File: config.mk
export PLATFORM = asap7
export DESIGN_NAME = fetch_unit
export DESIGN_NICKNAME = d
export VERILOG_FILES = /design/src/rtl/swt16_pkg.sv /design/src/rtl/fetch_fifo2.sv /design/src/rtl/fetch_unit.sv
export SDC_FILE = /design/constraint.sdc
export NUM_CORES = 1
export LEC_CHECK = 0
export ABC_AREA = 0
export BUFFER_PORTS_ARGS = -buffer_cell BUFx2_ASAP7_75t_R
export CORE_UTILIZATION = 45
export CORNER = TC
export DETAILED_ROUTE_END_ITERATION = 8
export GPL_ROUTABILITY_DRIVEN = 0
export GPL_TIMING_DRIVEN = 0
export PLACE_DENSITY = 0.67
export SYNTH_ARGS = -nofsm -noshare
export SYNTH_HDL_FRONTEND = slang
export SYNTH_SLANG_ARGS = --single-unit
File: constraint.sdc
# times in ps, capacitances in fF
create_clock -name clock -period 500 [get_ports clock]
set_input_delay 100 -clock clock [delete_from_list [all_inputs] [get_ports clock]]
set_output_delay 100 -clock clock [all_outputs]
set_load 2 [all_outputs]
File: src/rtl/swt16_pkg.sv
// Shared definitions for the SWT16 core.
//   - Default widths of the program memory, PC and IALU result bus.
//   - NOP encoding, which the decoder sees whenever fetch has nothing valid.
//   - Encodings for the fetch FSM states.
package swt16_pkg;

  localparam int unsigned PMEM_ADDR_WIDTH = 12;
  localparam int unsigned PMEM_WORD_WIDTH = 16;
  localparam int unsigned PC_WIDTH        = 12;
  localparam int unsigned IALU_WORD_WIDTH = 16;

  localparam logic [15:0] NOP_INSTR = 16'h0000;

  typedef enum logic [1:0] {
    ST_BOOT  = 2'd0,
    ST_RUN   = 2'd1,
    ST_REDIR = 2'd2
  } fetch_state_e;

endpackage

File: src/rtl/fetch_fifo2.sv
// Two-entry FIFO holding fetched {instr, pc} entries.
// Ports:
//   clk_i, rst_ni  clock, asynchronous active-low reset
//   clear_i        drop all entries; takes priority over push/pop
//   push_i         write data_i at the tail
//   pop_i          retire the head entry
//   data_i         entry to push
//   data_o         head entry (meaningless when count_o == 0)
//   count_o        number of stored entries, 0..2
module fetch_fifo2 #(
  parameter int unsigned Width = 28
) (
  input  logic             clk_i,
  input  logic             rst_ni,
  input  logic             clear_i,
  input  logic             push_i,
  input  logic             pop_i,
  input  logic [Width-1:0] data_i,
  output logic [Width-1:0] data_o,
  output logic [1:0]       count_o
);

  logic [Width-1:0] mem_q [2];
  logic             rd_ptr_q, rd_ptr_d;
  logic             wr_ptr_q, wr_ptr_d;
  logic [1:0]       count_q, count_d;

  always_comb begin
    rd_ptr_d = rd_ptr_q;
    wr_ptr_d = wr_ptr_q;
    count_d  = count_q;
    if (clear_i) begin
      rd_ptr_d = 1'b0;
      wr_ptr_d = 1'b0;
      count_d  = 2'd0;
    end else begin
      if (push_i) wr_ptr_d = ~wr_ptr_q;
      if (pop_i)  rd_ptr_d = ~rd_ptr_q;
      count_d = count_q + {1'b0, push_i} - {1'b0, pop_i};
    end
  end

  always_ff @(posedge clk_i or negedge rst_ni) begin
    if (!rst_ni) begin
      rd_ptr_q <= 1'b0;
      wr_ptr_q <= 1'b0;
      count_q  <= 2'd0;
    end else begin
      rd_ptr_q <= rd_ptr_d;
      wr_ptr_q <= wr_ptr_d;
      count_q  <= count_d;
    end
  end

  // Storage needs no reset: entries are only read once count_q covers them.
  // A push while full with a simultaneous pop lands on the slot being retired.
  always_ff @(posedge clk_i) begin
    if (push_i && !clear_i) mem_q[wr_ptr_q] <= data_i;
  end

  assign data_o  = mem_q[rd_ptr_q];
  assign count_o = count_q;

  overflow_a: assert property (@(posedge clk_i) disable iff (!rst_ni)
    !(push_i && !pop_i && !clear_i && count_q == 2'd2));

endmodule

File: src/rtl/fetch_unit.sv
// Instruction fetch stage of the SWT16 core.
// Owns the PC, issues word reads to a 1-cycle-latency program memory, buffers returned words
// with their PC in a 2-entry FIFO and presents the head to the decoder. A jump flushes all
// stale words and restarts fetch at the target.
// Ports:
//   clock, reset    clock; asynchronous active-low reset
//   out_pmem_en     read request this cycle
//   out_pmem_addr   read address (= PC)
//   in_pmem_data    read data, valid the cycle after out_pmem_en
//   in_jump         redirect request
//   in_jump_target  redirect target; only the low PC_WIDTH bits are used
//   in_stall        decoder cannot accept the presented word
//   out_valid       out_instr/out_pc hold a real instruction
//   out_instr       instruction word (NOP when !out_valid)
//   out_pc          PC of out_instr (0 when !out_valid)
import swt16_pkg::*;

module fetch_unit #(
  parameter int unsigned PMEM_ADDR_WIDTH = swt16_pkg::PMEM_ADDR_WIDTH,
  parameter int unsigned PMEM_WORD_WIDTH = swt16_pkg::PMEM_WORD_WIDTH,
  parameter int unsigned PC_WIDTH        = swt16_pkg::PC_WIDTH,
  parameter int unsigned IALU_WORD_WIDTH = swt16_pkg::IALU_WORD_WIDTH
) (
  input  logic                       clock,
  input  logic                       reset,
  output logic                       out_pmem_en,
  output logic [PMEM_ADDR_WIDTH-1:0] out_pmem_addr,
  input  logic [PMEM_WORD_WIDTH-1:0] in_pmem_data,
  input  logic                       in_jump,
  input  logic [IALU_WORD_WIDTH-1:0] in_jump_target,
  input  logic                       in_stall,
  output logic                       out_valid,
  output logic [PMEM_WORD_WIDTH-1:0] out_instr,
  output logic [PC_WIDTH-1:0]        out_pc
);

  localparam int unsigned EntryWidth = PMEM_WORD_WIDTH + PC_WIDTH;

  fetch_state_e         state_q, state_d;
  logic [PC_WIDTH-1:0]  pc_q, pc_d;
  logic [PC_WIDTH-1:0]  issued_pc_q, issued_pc_d;
  logic                 inflight_q, inflight_d;

  logic [1:0]            fifo_count;
  logic [EntryWidth-1:0] fifo_head;
  logic                  pop;
  logic                  push;
  logic                  issue;
  logic [2:0]            occupancy;

  // Upper target bits are architecturally ignored.
  logic unused_target_hi;
  assign unused_target_hi = ^in_jump_target[IALU_WORD_WIDTH-1:PC_WIDTH];

  always_comb begin
    state_d = state_q;
    unique case (state_q)
      ST_BOOT:          state_d = ST_RUN;
      ST_RUN, ST_REDIR: state_d = in_jump ? ST_REDIR : ST_RUN;
      default:          state_d = ST_BOOT;
    endcase
  end

  // Words already held plus the one returning this cycle, less what leaves now, must leave
  // room for the word this issue will return next cycle.
  assign occupancy = {1'b0, fifo_count} + {2'b00, inflight_q};

  always_comb begin
    out_valid = (fifo_count != 2'd0) && (state_q != ST_REDIR);
    pop       = out_valid && !in_stall && !in_jump;
    push      = inflight_q && !in_jump;
    issue     = (state_q != ST_BOOT) && !in_jump && (occupancy <= 3'd1 + {2'b00, pop});

    pc_d        = pc_q;
    issued_pc_d = issued_pc_q;
    inflight_d  = issue;
    if (in_jump) begin
      pc_d = in_jump_target[PC_WIDTH-1:0];
    end else if (issue) begin
      pc_d        = pc_q + 1'b1;
      issued_pc_d = pc_q;
    end

    out_instr = out_valid ? fifo_head[EntryWidth-1:PC_WIDTH] : PMEM_WORD_WIDTH'(NOP_INSTR);
    out_pc    = out_valid ? fifo_head[PC_WIDTH-1:0] : '0;
  end

  assign out_pmem_en   = issue;
  assign out_pmem_addr = pc_q;

  always_ff @(posedge clock or negedge reset) begin
    if (!reset) begin
      state_q     <= ST_BOOT;
      pc_q        <= '0;
      issued_pc_q <= '0;
      inflight_q  <= 1'b0;
    end else begin
      state_q     <= state_d;
      pc_q        <= pc_d;
      issued_pc_q <= issued_pc_d;
      inflight_q  <= inflight_d;
    end
  end

  fetch_fifo2 #(
    .Width (EntryWidth)
  ) u_fifo (
    .clk_i   (clock),
    .rst_ni  (reset),
    .clear_i (in_jump),
    .push_i  (push),
    .pop_i   (pop),
    .data_i  ({in_pmem_data, issued_pc_q}),
    .data_o  (fifo_head),
    .count_o (fifo_count)
  );

endmodule

==> results of run 1 <==
flip-flops by register name, summed over array words and instances (netlist names):
register,count
u_fifo.wr_ptr_q,1
u_fifo.rd_ptr_q,1
issued_pc_q,12
state_q,2
u_fifo.mem_q,56
u_fifo.count_o,2
out_pmem_addr,12
inflight_q,1
power groups by stage:
stage	Sequential, W	Clock (W)	Combinational, W
2_1_floorplan	0.000447	0	0.000431
3_3_place_gp	0.000456	0	0.000525
3_5_place_dp	0.000456	0	0.000531
4_1_cts	0.000448	0.000120	0.000533
5_1_grt	0.000454	0.000126	0.000556
6_report	0.000447	0.000118	0.000529
synth_stat cells (all sizes together):
| cell | number |
|---|---|
| XOR2 | 2 |
| OAI21 | 1 |
| TIEHI | 1 |
| AO32 | 10 |
| AOI211 | 1 |
| NOR2 | 19 |
| DFFASRHQN | 31 |
| DFFHQN | 56 |
| INV | 49 |
| NAND3 | 1 |
| AO221 | 1 |
| OR3 | 7 |
| AND3 | 16 |
| OA211 | 29 |
| AOI21 | 28 |
| AO21 | 53 |
| OR2 | 2 |
| MAJ | 1 |
| NOR3 | 1 |
| AND2 | 36 |
| XNOR2 | 3 |
| NAND2 | 42 |
| BUF | 34 |
| OR5 | 2 |
| OA21 | 15 |
| OR4 | 4 |
worst max-delay path, delay by kind of cell, from the launching register on:
family,cells,cell delay (ps)
and+or+nand+nor,3,125
buffers and inverters,4,112
DFF,1,59
cells in the final DEF, fill, tap and decap left out, types with 28 or more instances in the layout:
master,netlist,routed
AO21x1,52,52
BUFx2,27,100
OA211x2,29,29
AND2x2,36,36
INVx1,48,48
DFFHQNx1,56,56
DFFASRHQNx1,31,31
AOI21x1,28,28
TIEHIx1,1,31
NAND2x1,41,41
layer usage:
| layer | track usage (%) | wire, um | up-vias |
|---|---|---|---|
| M7 | 0 | 0 | - |
| M6 | 0 | 0 | 0 |
| M5 | 3.284 | 46 | 0 |
| M4 | 2.439 | 92 | 51 |
| M3 | 15.38 | 542 | 211 |
| M2 | 17.83 | 464 | 2323 |
| M1 | - | - | 1679 |
final cells by class:
class / count / area share [%]
buffer: 34 / 4.014
clock buffer: 14 / 2.058
clock inverter: 2 / 0.2058
inverter: 49 / 3.047
multi-input combinational: 274 / 38.25
sequential: 87 / 39.65
tap: 84 / 3.458
tie: 31 / 1.914
timing repair buffer: 72 / 7.410
cell families after synthesis:
family          share of synthesized area, %
simple gates                           19.47
xor+xnor                               1.332
other cells                          0.07264
compound gates                         23.97
fa+ha+maj                             0.2179
flops                                  46.63
buf+inv                                8.305
through the flow:
| stage | cell area [um^2] | instances | utilization [%] |
|---|---|---|---|
| 5_1_grt | 70.83 | 647 | 54.30 |
| 3_5_place_dp | 69.23 | 631 | 53.07 |
| 2_1_floorplan | 61.53 | 475 | - |
| 6_report | 70.83 | 647 | 54.30 |
| 4_1_cts | 70.83 | 647 | 54.30 |
| 3_3_place_gp | 69.23 | 631 | 53.07 |
path summary, 6_finish.rpt:
check                                                      to  cells past startpoint                          from
worst max-delay path                              out_pmem_en                      7   u_fifo.count_o[0]$_DFF_PN0_
worst min-delay path             out_pmem_addr[5]$_DFFE_PN0P_                      1                         reset
worst max register to register  out_pmem_addr[11]$_DFFE_PN0P_                      6  out_pmem_addr[0]$_DFFE_PN0P_
worst min register to register   u_fifo.mem_q[0][1]$_DFFE_PP_                      1  u_fifo.mem_q[0][1]$_DFFE_PP_
max in group asynchronous        out_pmem_addr[7]$_DFFE_PN0P_                      1                         reset
min in group clock               u_fifo.mem_q[0][1]$_DFFE_PP_                      1  u_fifo.mem_q[0][1]$_DFFE_PP_
==> results.cfg, run 1 <==
[run_status]
status = completed

[setup_path]
worstPathRequired_ps = 400
cp_max_fo = 11
reg2reg_slack_ps = 188
cp_slowest_cell = OR5x1
crit_path_cell_trace = BUFx3 -> AND2x2 -> OR5x1 -> NAND2x2 -> BUFx4f -> BUFx6f -> BUFx2
worstSetupPathType = flip-flop to output pin
start_kind = flip-flop
cp-end-kind = output pin
max_stage_delay_ps = 67
arrival_ps = 363

[drt]
antenna_left = 0
totalWireLength_um = 1146
dr.first_iter.drc_count = 100
wire_per_inst_um = 1.771
num_vias = 4264
dr.pass1.iters = 4
viasPerCell = 6.590
drcViolationCount = 0

[cts]
cts_tree = done
cts_sinks = 87
cts_buffers = 9
cts-root-buf = BUFx4
htreeDepth = 3
cts_hold_buffers = 0
clk_path_buf_depth = 2
cts_setup_buffers = 0
cts_resized = 0
clk_latency_ps = 64
cts.clk_slew.worst_paths_ps = 25

[synth]
synth_area_leaders = DFFHQNx1 27%, DFFASRHQNx1 20%, AO21x1 7.6%
synth_cell_types = 33
synth-seq-cells = 87
synth_area_um2 = 60.22
synth_top_area_share_pct = 27.12
yosysSeqAreaShare_pct = 46.63
synth_area_leader_cell = DFFHQNx1
synth_area_per_cell_um2 = 0.1353
yosys_warnings = 1
synthCells = 445

[timing]
finClkSkew_ps = 3.433
maxSlewViolCount = 0
setup-violations-final = 0
clock.fmax_mhz = 2158
worstMarginPinSlew_ps = 142.7
hold_viol_final = 0
hold_ws_ps = 51.08
rsz0062_at_grt = false
period_share_pct = 92.69
fin_tns_setup_ps = 0
relSlewSlack_pct = 55.40
postLayoutSetupSlackWorst_ps = 36.54
min_period_ps = 463.5

[global_route]
grt_pass1_wl_um = 1850
grt_pass1_vias = 4123
grt_usage_pct = 7.921
grt_max_degree = 32
grt_overflow = 0

[placement]
pre_cts_slack_ps = 86.74
io_buffers = 72
place_hpwl_um = 844.8

[die]
start_util_pct = 46.17
core-area_um2 = 130.4
dieHeight_um = 13.57
die-area_um2 = 184.1
ios = 78
die_x_um = 13.57
rows = 42

[final_layout]
areaGrowthSynthToFinish_pct = 17.63
seq_area_um2 = 28.08
n_antenna_cell = 0
multiInputGateArea_um2 = 27.09
drive_gt1_share_pct = 38.19
fill_cells = 706
fin_nets = 594

[pwr]
p_sw_share_pct = 36.31
leakage_nw = 54.75
power_density_mw_per_mm2 = 15450
power.share.sequential_pct = 40.9
clockPowerShare_pct = 10.8
power_w = 0.001095
p_int_w = 0.0006971
ir_drop_v = 0.003728
combPwrFrac_pct = 48.4
p_sw_w = 0.0003974

[flow_run]
drv_cap = 0

[hold_path]
hp-class = input port to asynchronous set/reset pin
Note: power is estimated with default switching activity, not from simulation.
==> run 2, diff against run 1 <==
--- a/config.mk
+++ b/config.mk
@@ -7,12 +7,14 @@
 export LEC_CHECK = 0
 export ABC_AREA = 0
 export BUFFER_PORTS_ARGS = -buffer_cell BUFx2_ASAP7_75t_R
+export CELL_PAD_IN_SITES_DETAIL_PLACEMENT = 0
+export CELL_PAD_IN_SITES_GLOBAL_PLACEMENT = 1
 export CORE_UTILIZATION = 45
 export CORNER = TC
 export DETAILED_ROUTE_END_ITERATION = 8
 export GPL_ROUTABILITY_DRIVEN = 0
 export GPL_TIMING_DRIVEN = 0
-export PLACE_DENSITY = 0.67
+export PLACE_DENSITY_LB_ADDON = 0.1
 export SYNTH_ARGS = -nofsm -noshare
 export SYNTH_HDL_FRONTEND = slang
 export SYNTH_SLANG_ARGS = --single-unit
==> run 2 against run 1 <==
Compared with the run above: count of clock-buffer cells in the layout is the same; sequential share of layout area is essentially flat; critical endpoint unchanged; critical path type unchanged; die area did not move.
==> results.cfg, run 2 (synthesized netlist as in run 1, its figures left out) <==
[pwr]
power_density_mw_per_mm2 = 15480
ir_drop_v = 0.003698
leakage_nw = 54.66

[global_route]
grt_usage_pct = 8.222
grt_pass1_vias = 3928
grt_pass1_wl_um = 1896
grt_overflow = 0
grt_max_degree = 32

[final_layout]
regMostFlops = u_fifo.mem_q
drive_gt1_share_pct = 37.83
fill_cells = 715
seq_area_um2 = 28.08
mostFrequentLayoutCell = BUFx2
areaGrowthSynthToFinish_pct = 17.51
n_antenna_cell = 0
multiInputGateArea_um2 = 27.09
layout_common_cells = 102 x BUFx2, 56 x DFFHQNx1, 52 x AO21x1
largest_reg_flops = 56
fin_nets = 594

[setup_path]
rr_startpoint = out_pmem_addr[0]$_DFFE_PN0P_
worstSetupPathType = flip-flop to output pin
arrival_ps = 371
cp-end-kind = output pin
startpoint = u_fifo.count_o[0]$_DFF_PN0_
reg2reg_slack_ps = 186
cp_max_fo = 11
start_kind = flip-flop
worstPathRequired_ps = 400

[drt]
totalWireLength_um = 1196
dr.pass1.iters = 4
dr_wl_m3_um = 544
drcViolationCount = 0
num_vias = 4227
antenna_left = 0
drt-m2-wl_um = 515
wire_per_inst_um = 1.849
dr.first_iter.drc_count = 96
viasPerCell = 6.533
wl_m4_um = 88

[cts]
cts_sinks = 87
htreeDepth = 3
clk_path_buf_depth = 2
clk_latency_ps = 65
cts_hold_buffers = 0
cts_tree = done
cts_resized = 0
cts-root-buf = BUFx4
cts_setup_buffers = 0
cts.clk_slew.worst_paths_ps = 24
cts_buffers = 9

[die]
start_util_pct = 46.17
ios = 78
dieHeight_um = 13.57
rows = 42
core-area_um2 = 130.4
die-area_um2 = 184.1
die_x_um = 13.57

[hold_path]
hp-class = flip-flop to flip-flop
hp-start = u_fifo.mem_q[0][5]$_DFFE_PP_

[timing]
maxSlewViolCount = 0
fin_tns_setup_ps = 0
rsz0062_at_grt = false
period_share_pct = 94.26
hold_ws_ps = 53.16
finClkSkew_ps = 3.911
hold_viol_final = 0
worstMarginPinSlew_ps = 139.7
clock.fmax_mhz = 2122
relSlewSlack_pct = 56.33
min_period_ps = 471.3
setup-violations-final = 0

[placement]
place_hpwl_um = 855.3
io_buffers = 72

[run_status]
status = completed

[flow_run]
drv_cap = 0
==> run 2: cell count changes in the layout (fill, tap and decap cells not counted) <==
cell,change
BUFx10,+1
BUFx2,+2
BUFx4,+1
BUFx4f,-4
INVx1,+2
INVx3,-2
==> run 2: final cells by class <==
type / instances / share of cell area (%)
Sequential cell: 87 / 39.69
Multi-Input combinational cell: 274 / 38.29
Timing Repair Buffer: 72 / 7.418
Buffer: 34 / 4.018
Tap cell: 84 / 3.462
Inverter: 49 / 3.050
Clock buffer: 14 / 2.040
Tie cell: 31 / 1.916
Clock inverter: 2 / 0.1236
==> run 2: report_power, final <==
group	internal (W)	switching [W]	total, W
Sequential	0.000374	0.0000731	0.000447
Combinational	0.000272	0.000258	0.000531
Clock	0.0000509	0.0000658	0.000117
==> run 2: critical path, cell delays in order (launching register included) <==
cell	delay, ps
DFFASRHQNx1	61
BUFx3	29
AND2x2	28
OR5x1	68
NAND2x2	33
BUFx4f	33
BUFx6f	27
BUFx2	24
==> run 2: per-layer routing <==
layer | track usage [%] | share of wire (%)
M6 | 0 | 0
M2 | 19.74 | 43
M7 | 0 | 0
M5 | 3.399 | 4.0
M3 | 14.81 | 45
M4 | 2.703 | 7.4
==> run 2: metrics by stage <==
step / worst slack, ps / utilization [%] / cells / total power (W) / instance area [um^2]
floorplan: 130.8 / - / 475 / 0.0008773 / 61.53
global route: 15.50 / 54.25 / 647 / 0.001138 / 70.76
detailed placement: 83.97 / 53.07 / 631 / 0.0009897 / 69.23
CTS: 28.48 / 54.25 / 647 / 0.001101 / 70.76
finish: 28.70 / 54.25 / 647 / 0.001095 / 70.76
global placement: 85.14 / 53.07 / 631 / 0.0009832 / 69.23
==> run 2: final timing paths <==
path                                            endpoint  cells after the start
max                                          out_pmem_en                      7
min                         u_fifo.mem_q[0][5]$_DFFE_PP_                      1
max reg2reg                out_pmem_addr[11]$_DFFE_PN0P_                      6
min reg2reg                 u_fifo.mem_q[0][5]$_DFFE_PP_                      1
max in group asynchronous    u_fifo.count_o[1]$_DFF_PN0_                      1
min in group asynchronous     issued_pc_q[5]$_DFFE_PN0P_                      1
==> run 3, diff against run 2 <==
--- a/config.mk
+++ b/config.mk
@@ -9,10 +9,10 @@
 export BUFFER_PORTS_ARGS = -buffer_cell BUFx2_ASAP7_75t_R
 export CELL_PAD_IN_SITES_DETAIL_PLACEMENT = 0
 export CELL_PAD_IN_SITES_GLOBAL_PLACEMENT = 1
-export CORE_UTILIZATION = 45
+export CORE_UTILIZATION = 41
 export CORNER = TC
 export DETAILED_ROUTE_END_ITERATION = 8
-export GPL_ROUTABILITY_DRIVEN = 0
+export GPL_ROUTABILITY_DRIVEN = 1
 export GPL_TIMING_DRIVEN = 0
 export PLACE_DENSITY_LB_ADDON = 0.1
 export SYNTH_ARGS = -nofsm -noshare
==> constraint.sdc (replaced) <==
# times in ps, capacitances in fF
create_clock -name clock -period 400 [get_ports clock]
set_input_delay 80 -clock clock [delete_from_list [all_inputs] [get_ports clock]]
set_output_delay 80 -clock clock [all_outputs]
set_load 2 [all_outputs]
==> run 3 against run 2 <==
Compared with the run above: critical path depth did not move; total power rose by 26%; worst hold slack got worse by 18 ps; cell count rose by 1.2%; clock power rose by 28%; largest cell class unchanged.
==> results.cfg, run 3 (synthesized netlist as in run 1, its figures left out) <==
[run_status]
status = completed

[global_route]
grt_pass1_wl_um = 1963
grt_overflow = 0
grt_usage_pct = 7.816
grt_pass1_vias = 4133
grt_max_degree = 32

[setup_path]
critical-path-top-delay-family = buffers and inverters
cp_slowest_cell = DFFASRHQNx1
worst-path-buf-inv = 4
start_kind = flip-flop
worstSetupPathType = flip-flop to output pin
crit_path_cell_trace = BUFx3 -> AND2x2 -> AOI21x1 -> BUFx6f -> BUFx3 -> OA211x2 -> BUFx2
worstPathRequired_ps = 320
max_stage_delay_ps = 59
cp_max_fo = 10
cp-end-kind = output pin
timing.critical_path.mode_cell = BUFx3
arrival_ps = 306

[drt]
dr_wl_m3_um = 552
dr.first_iter.drc_count = 180
totalWireLength_um = 1206
drcViolationCount = 0
drt-m2-wl_um = 513
viasPerCell = 6.522
wire_per_inst_um = 1.841
dr.max_layer_used = M5
dr.pass1.iters = 3
wl_m4_um = 91
antenna_left = 0
num_vias = 4272

[final_layout]
drive_gt1_share_pct = 38.62
stdcell_area_um2 = 71.40
fin_nets = 598
layout_common_cells = 101 x BUFx2, 56 x DFFHQNx1, 52 x AO21x1
areaGrowthSynthToFinish_pct = 18.57
n_antenna_cell = 0
largest_reg_flops = 56
fin_cells = 655
regMostFlops = u_fifo.mem_q
mostFrequentLayoutCell = BUFx2

[die]
core-area_um2 = 143.1
die_x_um = 14.12
die-area_um2 = 199.3
dieHeight_um = 14.12
ios = 78
start_util_pct = 42.09
rows = 44

[timing]
relSlewSlack_pct = 57.62
finClkSkew_ps = 3.598
rsz0062_at_grt = false
maxSlewViolCount = 0
fin_tns_setup_ps = 0
worstMarginPinSlew_ps = 135.6
period_share_pct = 96.59
min_period_ps = 386.3
setup-violations-final = 0
clock.fmax_mhz = 2588
hold_viol_final = 0

[placement]
place_hpwl_um = 863.6
io_buffers = 72
post_dp_cell_area_um2 = 69.34
dpl.cell_count = 635
gp_congestion = 0.5109

[cts]
cts_tree = done
cts_hold_buffers = 0
cts_sinks = 87
cts_buffers = 9
clk_latency_ps = 64
clk_path_buf_depth = 2
htreeDepth = 3
cts.clk_slew.worst_paths_ps = 25
cts-root-buf = BUFx4

[pwr]
power_density_mw_per_mm2 = 19350
leakage_nw = 55.58
ir_drop_v = 0.003907

[flow_run]
drv_cap = 0

[hold_path]
hp-class = input port to flip-flop
## run 3: layer usage
layer	track usage, %	up-vias
M3	14.90	199
M6	0	0
M7	0	-
M4	2.044	52
M2	18.17	2334
M1	-	1687
M5	3.231	0
## run 3: through the flow
step / utilization [%] / power [W] / hold slack [ps] / setup slack [ps]
finish: 49.91 / 0.001381 / 34.97 / 13.65
global route: 49.91 / 0.001440 / 30.73 / 2.757
CTS: 49.79 / 0.001389 / 33.28 / 4.948
detailed placement: 48.47 / 0.001237 / 53.75 / 23.77
global placement: 48.47 / 0.001231 / 53.19 / 24.52
floorplan: - / 0.001097 / 52.07 / 70.03
## run 3: power by group
part / leakage [nW] / switching, W / internal, W
clock network: 1.89 / 0.0000809 / 0.0000693
registers: 18.2 / 0.0000914 / 0.000468
logic: 35.5 / 0.000323 / 0.000348
## run 3: final timing paths
kind	slack, ps	endpoint	start	cells past startpoint
worst max-delay path	14	out_instr[11]	u_fifo.count_o[0]$_DFF_PN0_	7
worst min register to register	53	u_fifo.mem_q[0][5]$_DFFE_PP_	u_fifo.mem_q[0][5]$_DFFE_PP_	1
min in group asynchronous	36	issued_pc_q[6]$_DFFE_PN0P_	reset	1
max in group asynchronous	334	out_pmem_addr[4]$_DFFE_PN0P_	reset	1
worst max register to register	74	out_pmem_addr[7]$_DFFE_PN0P_	inflight_q$_DFF_PN0_	9
worst min-delay path	35	u_fifo.mem_q[0][23]$_DFFE_PP_	in_pmem_data[11]	2
## run 3: what timing repair did
| action | CTS | global route |
|---|---|---|
| endpoints found under the setup margin | 11 | 10 |
| setup buffers | 3 | 2 |
| pin swaps | 2 | 0 |
| resized for setup | 4 | 0 |
## run 3: layout make-up
cell class                 count  area [um^2]
multi-input combinational    274        27.09
fill                         786        71.66
inverter                      49        2.158
sequential                    87        28.08
tap                           88        2.566
buffer                        33        2.829
clock buffer                  16        1.633
tie                           31        1.356
timing repair buffer          77        5.686
